`src/rtl/bcd_pkg.sv`:
```
// Shared definitions for the BCD lap counter: FSM state encoding, the largest
// legal BCD digit value, and the legal range of the DIGITS parameter.
// No ports; imported by bcd_digit_cell and bcd_lap_counter.
package bcd_pkg;

  typedef enum logic [1:0] {
    ST_IDLE  = 2'd0,
    ST_RUN   = 2'd1,
    ST_LAP   = 2'd2,
    ST_PAUSE = 2'd3
  } state_t;

  localparam logic [3:0] BCD_MAX = 4'd9;

  localparam int DIGITS_MIN = 1;
  localparam int DIGITS_MAX = 8;

  function automatic bit digits_ok(input int d);
    return (d >= DIGITS_MIN) && (d <= DIGITS_MAX);
  endfunction

endpackage

```
`src/rtl/bcd_digit_cell.sv`:
```
// One BCD digit of the counter's step logic (purely combinational).
// Ports: digit (current value), inc/dec (direction), carry_in (this digit steps),
//        next_digit (value after the step), carry_out (digit rolled 9->0 or 0->9).
module bcd_digit_cell
  import bcd_pkg::*;
(
  input  logic [3:0] digit,
  input  logic       inc,
  input  logic       dec,
  input  logic       carry_in,
  output logic [3:0] next_digit,
  output logic       carry_out
);

  always_comb begin
    next_digit = digit;
    carry_out  = 1'b0;
    if (carry_in && inc) begin
      // Anything at or above 9 rolls over, so an illegal code can never persist.
      if (digit >= BCD_MAX) begin
        next_digit = 4'd0;
        carry_out  = 1'b1;
      end else begin
        next_digit = digit + 4'd1;
      end
    end else if (carry_in && dec) begin
      if (digit == 4'd0) begin
        next_digit = BCD_MAX;
        carry_out  = 1'b1;
      end else if (digit > BCD_MAX) begin
        next_digit = BCD_MAX;
      end else begin
        next_digit = digit - 4'd1;
      end
    end
  end

endmodule

```
`src/rtl/bcd_lap_counter.sv`:
```
// Multi-digit BCD stopwatch counter with run/pause, lap capture and wrap/saturate.
// Ports: clk, reset (async active-low), tick (count strobe), start_stop, lap_split,
//        clear, down (direction); count, display, state, terminal (bound pulse).
module bcd_lap_counter
  import bcd_pkg::*;
#(
  parameter int DIGITS = 5,
  parameter int WRAP   = 1
) (
  input  logic                  clk,
  input  logic                  reset,
  input  logic                  tick,
  input  logic                  start_stop,
  input  logic                  lap_split,
  input  logic                  clear,
  input  logic                  down,
  output logic [4*DIGITS-1:0]   count,
  output logic [4*DIGITS-1:0]   display,
  output logic [1:0]            state,
  output logic                  terminal
);

  if (!digits_ok(DIGITS)) begin : g_digits_range
    $error("bcd_lap_counter: DIGITS must be in the range 1..8");
  end

  state_t              state_q, state_d;
  logic [4*DIGITS-1:0] count_q, count_d;
  logic [4*DIGITS-1:0] lap_q, lap_d;
  logic [4*DIGITS-1:0] stepped;
  logic [DIGITS:0]     carry;
  logic                term_q, term_d;
  logic                step, at_bound, lap_load, zero_load;

  // Counting is decided by the state before any coincident transition.
  assign step     = tick && ((state_q == ST_RUN) || (state_q == ST_LAP));
  assign carry[0] = step;

  for (genvar i = 0; i < DIGITS; i++) begin : g_digit
    bcd_digit_cell u_digit (
      .digit      (count_q[4*i +: 4]),
      .inc        (~down),
      .dec        (down),
      .carry_in   (carry[i]),
      .next_digit (stepped[4*i +: 4]),
      .carry_out  (carry[i+1])
    );
  end

  // A carry out of the top digit means the step crossed all-9 / all-0.
  assign at_bound = carry[DIGITS];

  // start_stop wins over lap_split, so both qualify on ~start_stop.
  assign lap_load  = ((state_q == ST_RUN) || (state_q == ST_LAP)) && !start_stop && lap_split;
  assign zero_load = (state_q == ST_PAUSE) && !start_stop && lap_split;

  // State register
  always_ff @(posedge clk or negedge reset) begin
    if (!reset) begin
      state_q <= ST_IDLE;
    end else begin
      state_q <= state_d;
    end
  end

  // Next-state logic
  always_comb begin
    state_d = state_q;
    if (clear) begin
      state_d = ST_IDLE;
    end else begin
      unique case (state_q)
        ST_IDLE:  if (start_stop) state_d = ST_RUN;
        ST_RUN:   if (start_stop) state_d = ST_PAUSE;
                  else if (lap_split) state_d = ST_LAP;
        ST_LAP:   if (start_stop) state_d = ST_PAUSE;
        ST_PAUSE: if (start_stop) state_d = ST_RUN;
                  else if (lap_split) state_d = ST_IDLE;
        default:  state_d = ST_IDLE;
      endcase
    end
  end

  // Outputs
  always_comb begin
    state   = state_q;
    display = (state_q == ST_LAP) ? lap_q : count_q;
  end

  assign count    = count_q;
  assign terminal = term_q;

  // Datapath next values
  always_comb begin
    count_d = count_q;
    // In saturate mode a step at the bound leaves the count where it is.
    if (step && !(at_bound && (WRAP == 0))) begin
      count_d = stepped;
    end
    if (zero_load || clear) begin
      count_d = '0;
    end
  end

  // The lap register takes the post-edge count so a coincident tick is included.
  always_comb begin
    lap_d = lap_q;
    if (clear) begin
      lap_d = '0;
    end else if (lap_load) begin
      lap_d = count_d;
    end
  end

  assign term_d = !clear && at_bound;

  always_ff @(posedge clk or negedge reset) begin
    if (!reset) begin
      count_q <= '0;
      lap_q   <= '0;
      term_q  <= 1'b0;
    end else begin
      count_q <= count_d;
      lap_q   <= lap_d;
      term_q  <= term_d;
    end
  end

endmodule

```
`config.mk`:
```
export PLATFORM = ihp-sg13g2
export DESIGN_NAME = bcd_lap_counter
export DESIGN_NICKNAME = d
export VERILOG_FILES = /design/src/rtl/bcd_pkg.sv /design/src/rtl/bcd_digit_cell.sv /design/src/rtl/bcd_lap_counter.sv
export SDC_FILE = /design/constraint.sdc
export NUM_CORES = 1
export LEC_CHECK = 0
export BUFFER_PORTS_ARGS = -buffer_cell sg13g2_buf_2
export CAP_MARGIN = 5
export CORE_AREA = 35 35 134 137
export CTS_CLUSTER_DIAMETER = 40
export DETAILED_ROUTE_END_ITERATION = 6
export DIE_AREA = 0 0 169 172
export PLACE_DENSITY = 0.8
export SLEW_MARGIN = 20
export SYNTH_ARGS = -nofsm -noshare
export SYNTH_HDL_FRONTEND = slang
export SYNTH_SLANG_ARGS = --single-unit
```
`constraint.sdc`:
```
create_clock -name clk -period 2.7 [get_ports clk]
set_input_delay 0.54 -clock clk [delete_from_list [all_inputs] [get_ports clk]]
set_output_delay 0.54 -clock clk [all_outputs]
set_load 0.02 [all_outputs]
```
==> results of run 1 <==
==> critical path, delay by kind of cell, from the launching register on <==
family	cells	cell delay (ns)
buffers and inverters	3	0.58
flip-flops	1	0.26
multiplexers	1	0.19
AND/OR/NAND/NOR	1	0.31
==> layer usage <==
layer	vias to the layer above	global-route usage [%]	wire length (um)
Metal5	-	0	4
Metal4	2	0	382
Metal3	87	8.98	5540
Metal2	1386	14.4	6350
Metal1	1536	-	-
==> metrics by stage <==
step / setup slack (ns) / cells / cell area (um^2)
after floorplan: 1.07 / 382 / 5450
after global placement: 0.855 / 436 / 5860
after detailed placement: 0.788 / 436 / 5860
after CTS: 0.569 / 450 / 6010
after global routing: 0.450 / 450 / 6010
final: 0.579 / 450 / 6010
==> cell type report <==
class                      instances  area, um^2  share of cell area [%]
clock buffer                       9         131                    2.17
sequential                        43        2110                    35.0
timing repair buffer              83         691                    11.5
inverter                          19         103                    1.72
clock inverter                     5        27.2                   0.452
multi-input combinational        291        2960                    49.1
==> registers in the layout (all words and copies together) (netlist names) <==
signal	flops
terminal	1
state	2
count	20
lap_q	20
==> cell usage in the layout (no fill, tap or decap), types with 6 or more instances in the layout <==
cell type  instances
a21o_1             6
a21oi_1           29
a221oi_1          16
and2_1            12
and4_1             6
buf_1             34
buf_2             49
buf_4              9
dfrbpq_1          43
inv_1             24
mux2_1            17
nand2_1           36
nand2b_1           6
nand3_1           12
nand4_1           13
nor2_1            35
nor2b_1            8
nor3_1            14
o21ai_1           51
==> worst paths after layout <==
path	endpoint	start
max in group asynchronous	lap_q[13]$_DFFE_PN0P_	reset
min in group asynchronous	count[15]$_DFF_PN0_	reset
min reg2reg	lap_q[5]$_DFFE_PN0P_	lap_q[5]$_DFFE_PN0P_
max reg2reg	lap_q[15]$_DFFE_PN0P_	state[0]$_DFFE_PN0P_
min	lap_q[5]$_DFFE_PN0P_	lap_q[5]$_DFFE_PN0P_
max	display[8]	state[1]$_DFFE_PN0P_
==> power groups by stage <==
| stage | Clock [W] | Sequential, W | Combinational (W) |
|---|---|---|---|
| 2_1_floorplan | 0 | 0.000936 | 0.000156 |
| 3_3_place_gp | 0 | 0.000932 | 0.000228 |
| 3_5_place_dp | 0 | 0.000933 | 0.000234 |
| 4_1_cts | 0.000277 | 0.000921 | 0.000235 |
| 5_1_grt | 0.000298 | 0.000923 | 0.000259 |
| 6_report | 0.000272 | 0.000921 | 0.000233 |
==> cell families (layout without fill, tap and decap cells) <==
logic type / count (synthesis) / in the layout
and+or+nand+nor: 165 / 165
muxes: 17 / 17
buffers and inverters: 48 / 116
DFF: 43 / 43
AOI/OAI and AO/OA: 105 / 105
xor gates and xnor gates: 4 / 4
==> flow_summary.ini, run 1 <==
[global_route]
gr-total-overflow = 0
track_usage_pct = 5.69
grt_pass1_vias = 2975
grt_first_pass_wirelength_mm = 19.3
grt_max_degree = 9
antenna_found_initial = 0

[sta]
slew_violations = 0
rsz0062_at_grt = false
slew_headroom_pct = 82.0
fin_setup_tns_ns = 0
clock_skew_ns = 0.00647
hold_viol = 0
max_freq_mhz = 471
min_period_ns = 2.12
drv_fanout = 0
whs_ns = 0.289
fin_crit_sh_pct = 78.6
setup-violations-final = 0
worst_slew_pin_slew_ns = 0.452

[placed_design]
hpwlAfterDp_mm = 9.92
gp_congestion = 0.488
portBuffers = 49

[critical_path]
worst_path_max_delay_cell = nor2b_1
crit_path_end_kind = output port
critPathMostFrequentCell = buf_1
required_ns = 2.16
critPathMaxFanout = 8
slowest_delay_ns = 0.31
start_kind = flop
crit_type = reg2out
r2r_cells = 7
rrSetupSlack_ns = 1.02
worstPathCellList = nor2b_1, buf_1, buf_1, mux2_1, buf_2
arrival_ns = 1.58

[power]
p_int_w = 0.00112
combPwrFrac_pct = 16.4
pwr_density_cell_mw_per_mm2 = 237
pwr-share-clk_pct = 19.1
power_w = 0.00143
power_switching_w = 0.000311
seqPwrFrac_pct = 64.6
p_leak_nw = 254
switching_share_pct = 21.8
peakVddDrop_v = 0.00366

[cts]
clock_path_buffers = 2
cts_tree = done
post_cts_resized = 0
cts.sinks = 43
worstSkewPairLatency_ns = 0.23
cts-htree-levels = 3
cts_inserted_buffers = 9
clockRootBuffer = buf_4
hold_buffers = 0
clkTransAtPathRegs_ns = 0.05
cts_setup_buffers = 0

[die]
rows = 26
boundaryPins = 50
tap_cells = 0
die_w_um = 169
start_util_pct = 56.1
dieHeight_um = 172
core_area_mm2 = 0.00972
dieArea_mm2 = 0.0291

[detailed_routing]
ant_nets = 0
first_pass_iters = 4
vias = 3011
wirelength_mm = 12.3
vias_per_cell = 6.69
wl_per_cell_um = 27.3
initialDrtViolationCount = 245
drcViolationCount = 0

[outcome]
status = finished, final reports clean

[synth]
synth_fp_nets = 389
ys_seq_area_share_pct = 38.6
muxShareOfSynthArea_pct = 5.66
synthTopCellsByCount = o21ai_1 (51), dfrbpq_1 (43), nand2_1 (36), nor2_1 (35), a21oi_1 (29)
synth_top_area_share_pct = 38.6
yosysWarnings = 1
synth_comb_area_leader = simple AND/OR/NAND/NOR gates
synth_seq_cells = 43
yosysUniqueCellTypes = 33
synthSimpleGateAreaFrac_pct = 27.9
synth_most_common_cell = o21ai_1
yosys.area_share.xor_xnor_pct = 1.06
synth_largest_area_cell = dfrbpq_1
synth-compound-area-share_pct = 19.6
synth_area_mm2 = 0.00545
yosys-top-cells-area = dfrbpq_1 (39%), o21ai_1 (8.5%), mux2_1 (5.7%), a21oi_1 (4.8%), nand2_1 (4.8%)
synth_area_per_cell_um2 = 14.3
syn_inst = 382
ys.flop_type = dfrbpq_1

[job]
drv_cap = 0

[final_layout]
drive_gt1_share_pct = 14.7
diodes = 0
nFillCells = 544
post-route-util_pct = 61.9
final_nets = 454
area_delta_synth_final_pct = 10.3

[hold_path]
whs_path_depth = 2
holdCritPathClass = reg2reg
Power figures use the tool's default switching activity.
==> inputs of run 2 (changes only) <==
clock period = 2 ns   (was 2.7 ns; I/O delays follow)
==> run 2 against run 1 <==
  * Non-clock buffer count grew 5
  * Register-to-register slack worse by 0.72 ns
  * Die area unchanged
  * Sequential share of layout area fell by 0.37 points
  * Cell count up 1.1%
  * Wire length up 1.3%
  * Clock skew rose by 0.0038 ns
  * Sequential power rose by 36%
  * First-iteration DRC count down 11%
  * Design area up 1.1%
  * Critical path type unchanged
  * Largest cell class unchanged
==> flow_summary.ini, run 2 (synthesis results as in run 1) <==
[outcome]
status = finished, final reports clean

[sta]
max_freq_mhz = 567
drv_fanout = 0
rsz0062_at_grt = false
slew_violations = 0
fin_crit_sh_pct = 88.2
setup-violations-final = 0
hold_viol = 0
worst_slew_pin_slew_ns = 0.420
clock_skew_ns = 0.0102
setup_ws_ns = 0.235
fin_setup_tns_ns = 0
min_period_ns = 1.76
slew_headroom_pct = 83.3

[power]
p_leak_nw = 251
peakVddDrop_v = 0.00596
pwr_density_cell_mw_per_mm2 = 319

[final_layout]
multi_input_area_mm2 = 0.00296
area_delta_synth_final_pct = 11.4
drive_gt1_share_pct = 15.4
final_nets = 459
seqCellArea_mm2 = 0.00211
nFillCells = 540
post-route-util_pct = 62.5
diodes = 0
final_cell_mix = o21ai_1 (51), buf_2 (51), dfrbpq_1 (43)

[die]
start_util_pct = 56.1
dieHeight_um = 172
die_w_um = 169
dieArea_mm2 = 0.0291
tap_cells = 0
boundaryPins = 50
core_area_mm2 = 0.00972
rows = 26

[cts]
clock_path_buffers = 2
hold_buffers = 0
cts_inserted_buffers = 9
clkTransAtPathRegs_ns = 0.04
clockRootBuffer = buf_4
cts.sinks = 43
cts_tree = done
cts-htree-levels = 3
worstSkewPairLatency_ns = 0.24
cts_setup_buffers = 0
post_cts_resized = 0

[global_route]
grt_max_degree = 9
antenna_found_initial = 0
track_usage_pct = 5.83
grt_pass1_vias = 3011
grt_first_pass_wirelength_mm = 19.5
gr-total-overflow = 0

[detailed_routing]
wirelength_mm = 12.4
ant_nets = 0
vias_per_cell = 6.81
first_pass_iters = 6
wl_per_cell_um = 27.3
vias = 3099
drcViolationCount = 0
initialDrtViolationCount = 219

[hold_path]
whs_path_depth = 2
holdCritPathClass = reg2reg
hp-start = lap_q[12]$_DFFE_PN0P_
whs_endpoint = lap_q[12]$_DFFE_PN0P_

[critical_path]
r2r_start = state[0]$_DFFE_PN0P_
critPathMaxFanout = 8
worstPathCellList = nor2b_1, buf_8, buf_2, mux2_1, buf_2
rr_endpoint = lap_q[15]$_DFFE_PN0P_
slowest_delay_ns = 0.32
start_kind = flop
worst_path_max_delay_cell = nor2b_1
crit_type = reg2out
r2r_cells = 6
critPathMostFrequentCell = buf_2
crit_path_end_kind = output port
arrival_ns = 1.36
required_ns = 1.60
rrSetupSlack_ns = 0.30

[job]
drv_cap = 0

[placed_design]
hpwlAfterDp_mm = 9.91
gp_congestion = 0.487
pre_cts_ws_ns = 0.261
portBuffers = 49
==> run 2: cell count changes in the layout (fill, tap and decap cells not counted) <==
cell,delta
buf_1,+1
buf_2,+2
buf_8,+1
buf_4,+1
==> run 2: critical path, delay by kind of cell, from the launching register on <==
family	cells	cell delay (ns)
buf+inv	3	0.39
mux	1	0.17
simple gates	1	0.32
flops	1	0.26
==> run 2: how the worst max path moves through the flow <==
stage	cells past startpoint	to	slack [ns]	start
after detailed placement	7	lap_q[14]$_DFFE_PN0P_	0.26	down
after global placement	7	lap_q[13]$_DFFE_PN0P_	0.31	down
after floorplan	6	lap_q[15]$_DFFE_PN0P_	0.51	state[0]$_DFFE_PN0P_
after global routing	6	display[9]	0.13	state[1]$_DFFE_PN0P_
final	5	display[8]	0.24	state[1]$_DFFE_PN0P_
after CTS	5	display[8]	0.22	state[1]$_DFFE_PN0P_
==> run 2: power by group <==
| group | switching, W | internal, W | total, W |
|---|---|---|---|
| combinational | 0.000200 | 0.000118 | 0.000318 |
| clock | 0.000200 | 0.000173 | 0.000373 |
| sequential | 0.0000264 | 0.00122 | 0.00125 |
==> run 2: final cells by class <==
cell class	count	share of cell area, %
inverter	19	1.70
timing repair buffer	88	12.4
sequential	43	34.7
clock buffer	9	2.15
multi-input combinational	291	48.6
clock inverter	5	0.448
==> run 2: routing by layer <==
metal	global-route usage, %	wire length (um)	vias to the layer above
Metal5	0	31	-
Metal4	0	406	5
Metal3	9.40	5760	97
Metal2	14.5	6230	1462
Metal1	-	-	1535
==> run 2: stage by stage <==
step | instances | power [W] | instance area, um^2 | hold WS [ns]
final | 455 | 0.00194 | 6080 | 0.298
after floorplan | 382 | 0.00147 | 5450 | 0.263
after CTS | 455 | 0.00194 | 6080 | 0.300
after detailed placement | 441 | 0.00158 | 5920 | 0.284
after global routing | 455 | 0.00201 | 6080 | 0.303
after global placement | 441 | 0.00157 | 5920 | 0.274
==> inputs of run 3 (changes only) <==
BUFFER_PORTS_ARGS = -buffer_cell sg13g2_buf_4   (was -buffer_cell sg13g2_buf_2)
CORE_AREA = 35 35 146 127   (was 35 35 134 137)
DIE_AREA = 0 0 181 162   (was 0 0 169 172)
PLACE_DENSITY = 0.79   (was 0.8)
==> run 3 against run 2 <==
  * Clock power is essentially flat
  * Critical path depth is the same
  * Worst hold slack worse by 0.0095 ns
  * Design area up 4.0%
  * Clock skew shrank 0.0016 ns
  * Register-to-register slack better by 0.06 ns
  * Cell count stayed put
  * Wire length down 0.15%
  * Utilization up 3.0 points
  * Fmax decreased by 0.72%
  * Non-clock buffer count unchanged
  * Highest routed layer is now Metal4
  * Global-route usage shrank 0.22 points
==> flow_summary.ini, run 3 (synthesis results as in run 1) <==
[sta]
fin_setup_tns_ns = 0
min_period_ns = 1.78
max_freq_mhz = 563
rsz0062_at_grt = false
whs_ns = 0.289
clock_skew_ns = 0.00862
hold_viol = 0
slew_violations = 0
worst_slew_pin_slew_ns = 0.327
drv_fanout = 0
fin_crit_sh_pct = 88.9
slew_headroom_pct = 87.0
setup-violations-final = 0

[critical_path]
rrSetupSlack_ns = 0.36
critPathMaxFanout = 8
arrival_ns = 1.38
required_ns = 1.60
r2r_start = state[0]$_DFFE_PN0P_
start_kind = flop
worstSetupStartpoint = state[1]$_DFFE_PN0P_
crit_type = reg2out
cp-endpoint = display[8]
r2r_cells = 6
rr_endpoint = lap_q[15]$_DFFE_PN0P_
crit_path_end_kind = output port

[final_layout]
fin_area_mm2 = 0.00632
post-route-util_pct = 65.6
area_delta_synth_final_pct = 15.9
drive_gt1_share_pct = 14.9
layout_commonest_cell = buf_4
final_cell_mix = buf_4 (58), o21ai_1 (51), dfrbpq_1 (43)
diodes = 0
final_nets = 459

[hold_path]
holdCritPathClass = reg2reg

[cts]
cts-htree-levels = 3
post_cts_resized = 0
clock_path_buffers = 2
cts_setup_buffers = 0
clockRootBuffer = buf_4
cts.sinks = 43
cts_tree = done
worstSkewPairLatency_ns = 0.23
clkTransAtPathRegs_ns = 0.05
hold_buffers = 0
cts_inserted_buffers = 9

[global_route]
gr-total-overflow = 0
grt_max_degree = 9
grt_first_pass_wirelength_mm = 19.2
track_usage_pct = 5.61
grt_pass1_vias = 2993
antenna_found_initial = 0

[die]
die_w_um = 181
start_util_pct = 56.6
rows = 23
core_area_mm2 = 0.00964
boundaryPins = 50
dieArea_mm2 = 0.0293
tap_cells = 0
dieHeight_um = 162

[detailed_routing]
drcViolationCount = 0
first_pass_iters = 4
vias = 3050
ant_nets = 0
wirelength_mm = 12.4
vias_per_cell = 6.70
wl_per_cell_um = 27.3
initialDrtViolationCount = 198

[power]
p_leak_nw = 239
pwr_density_cell_mw_per_mm2 = 310
peakVddDrop_v = 0.00299
power_w = 0.00196

[job]
drv_cap = 0

[placed_design]
gp_congestion = 0.503
placed_cell_area_mm2 = 0.00616
portBuffers = 49
hpwlAfterDp_mm = 10.1

[outcome]
status = finished, final reports clean
run 3: cell types whose count changed in the layout (fill, tap and decap cells not counted):
cell	change
buf_8	-1
buf_4	+48
buf_2	-49
buf_1	+2
run 3: worst min path at each step:
| stage | startpoint | cells past startpoint | to | slack [ns] |
|---|---|---|---|---|
| 2_1_floorplan | lap_q[1]$_DFFE_PN0P_ | 2 | lap_q[1]$_DFFE_PN0P_ | 0.26 |
| 3_3_place_gp | lap_q[3]$_DFFE_PN0P_ | 2 | lap_q[3]$_DFFE_PN0P_ | 0.27 |
| 3_5_place_dp | lap_q[3]$_DFFE_PN0P_ | 2 | lap_q[3]$_DFFE_PN0P_ | 0.28 |
| 4_1_cts | lap_q[3]$_DFFE_PN0P_ | 2 | lap_q[3]$_DFFE_PN0P_ | 0.29 |
| 5_1_grt | clear | 2 | terminal$_DFF_PN0_ | 0.30 |
| 6_report | lap_q[3]$_DFFE_PN0P_ | 2 | lap_q[3]$_DFFE_PN0P_ | 0.29 |
run 3: stage by stage:
step / instances / setup slack, ns
after floorplan: 382 / 0.506
after global placement: 441 / 0.300
after detailed placement: 441 / 0.243
after CTS: 455 / 0.208
after global routing: 455 / 0.0815
final: 455 / 0.222
run 3: worst max-delay path, cell delays in order, from the launching register on:
cell	delay (ns)
dfrbpq_1	0.26
nor2b_1	0.15
buf_1	0.23
buf_1	0.22
mux2_1	0.20
buf_4	0.09
run 3: final cells by class:
class	instances	area, um^2
fillers	523	3320
inverters	19	103
clock inverters	5	27.2
multi-input cells	291	2960
repair buffers	88	998
clock buffers	9	131
flip-flops and latches	43	2110
run 3: report_power, final:
group	switching, W	internal, W	total (W)
clock	0.000199	0.000173	0.000372
sequential	0.0000277	0.00122	0.00125
combinational	0.000202	0.000136	0.000338
total	0.000429	0.00153	0.00196
run 3: routing by layer:
layer	share of wire [%]	global-route usage (%)	routed length, um	vias to the layer above
Metal1	-	-	-	1546
Metal2	49	13.2	6140	1416
Metal3	47	9.65	5880	88
Metal4	3.2	0	395	0
Metal5	0	0	0	-
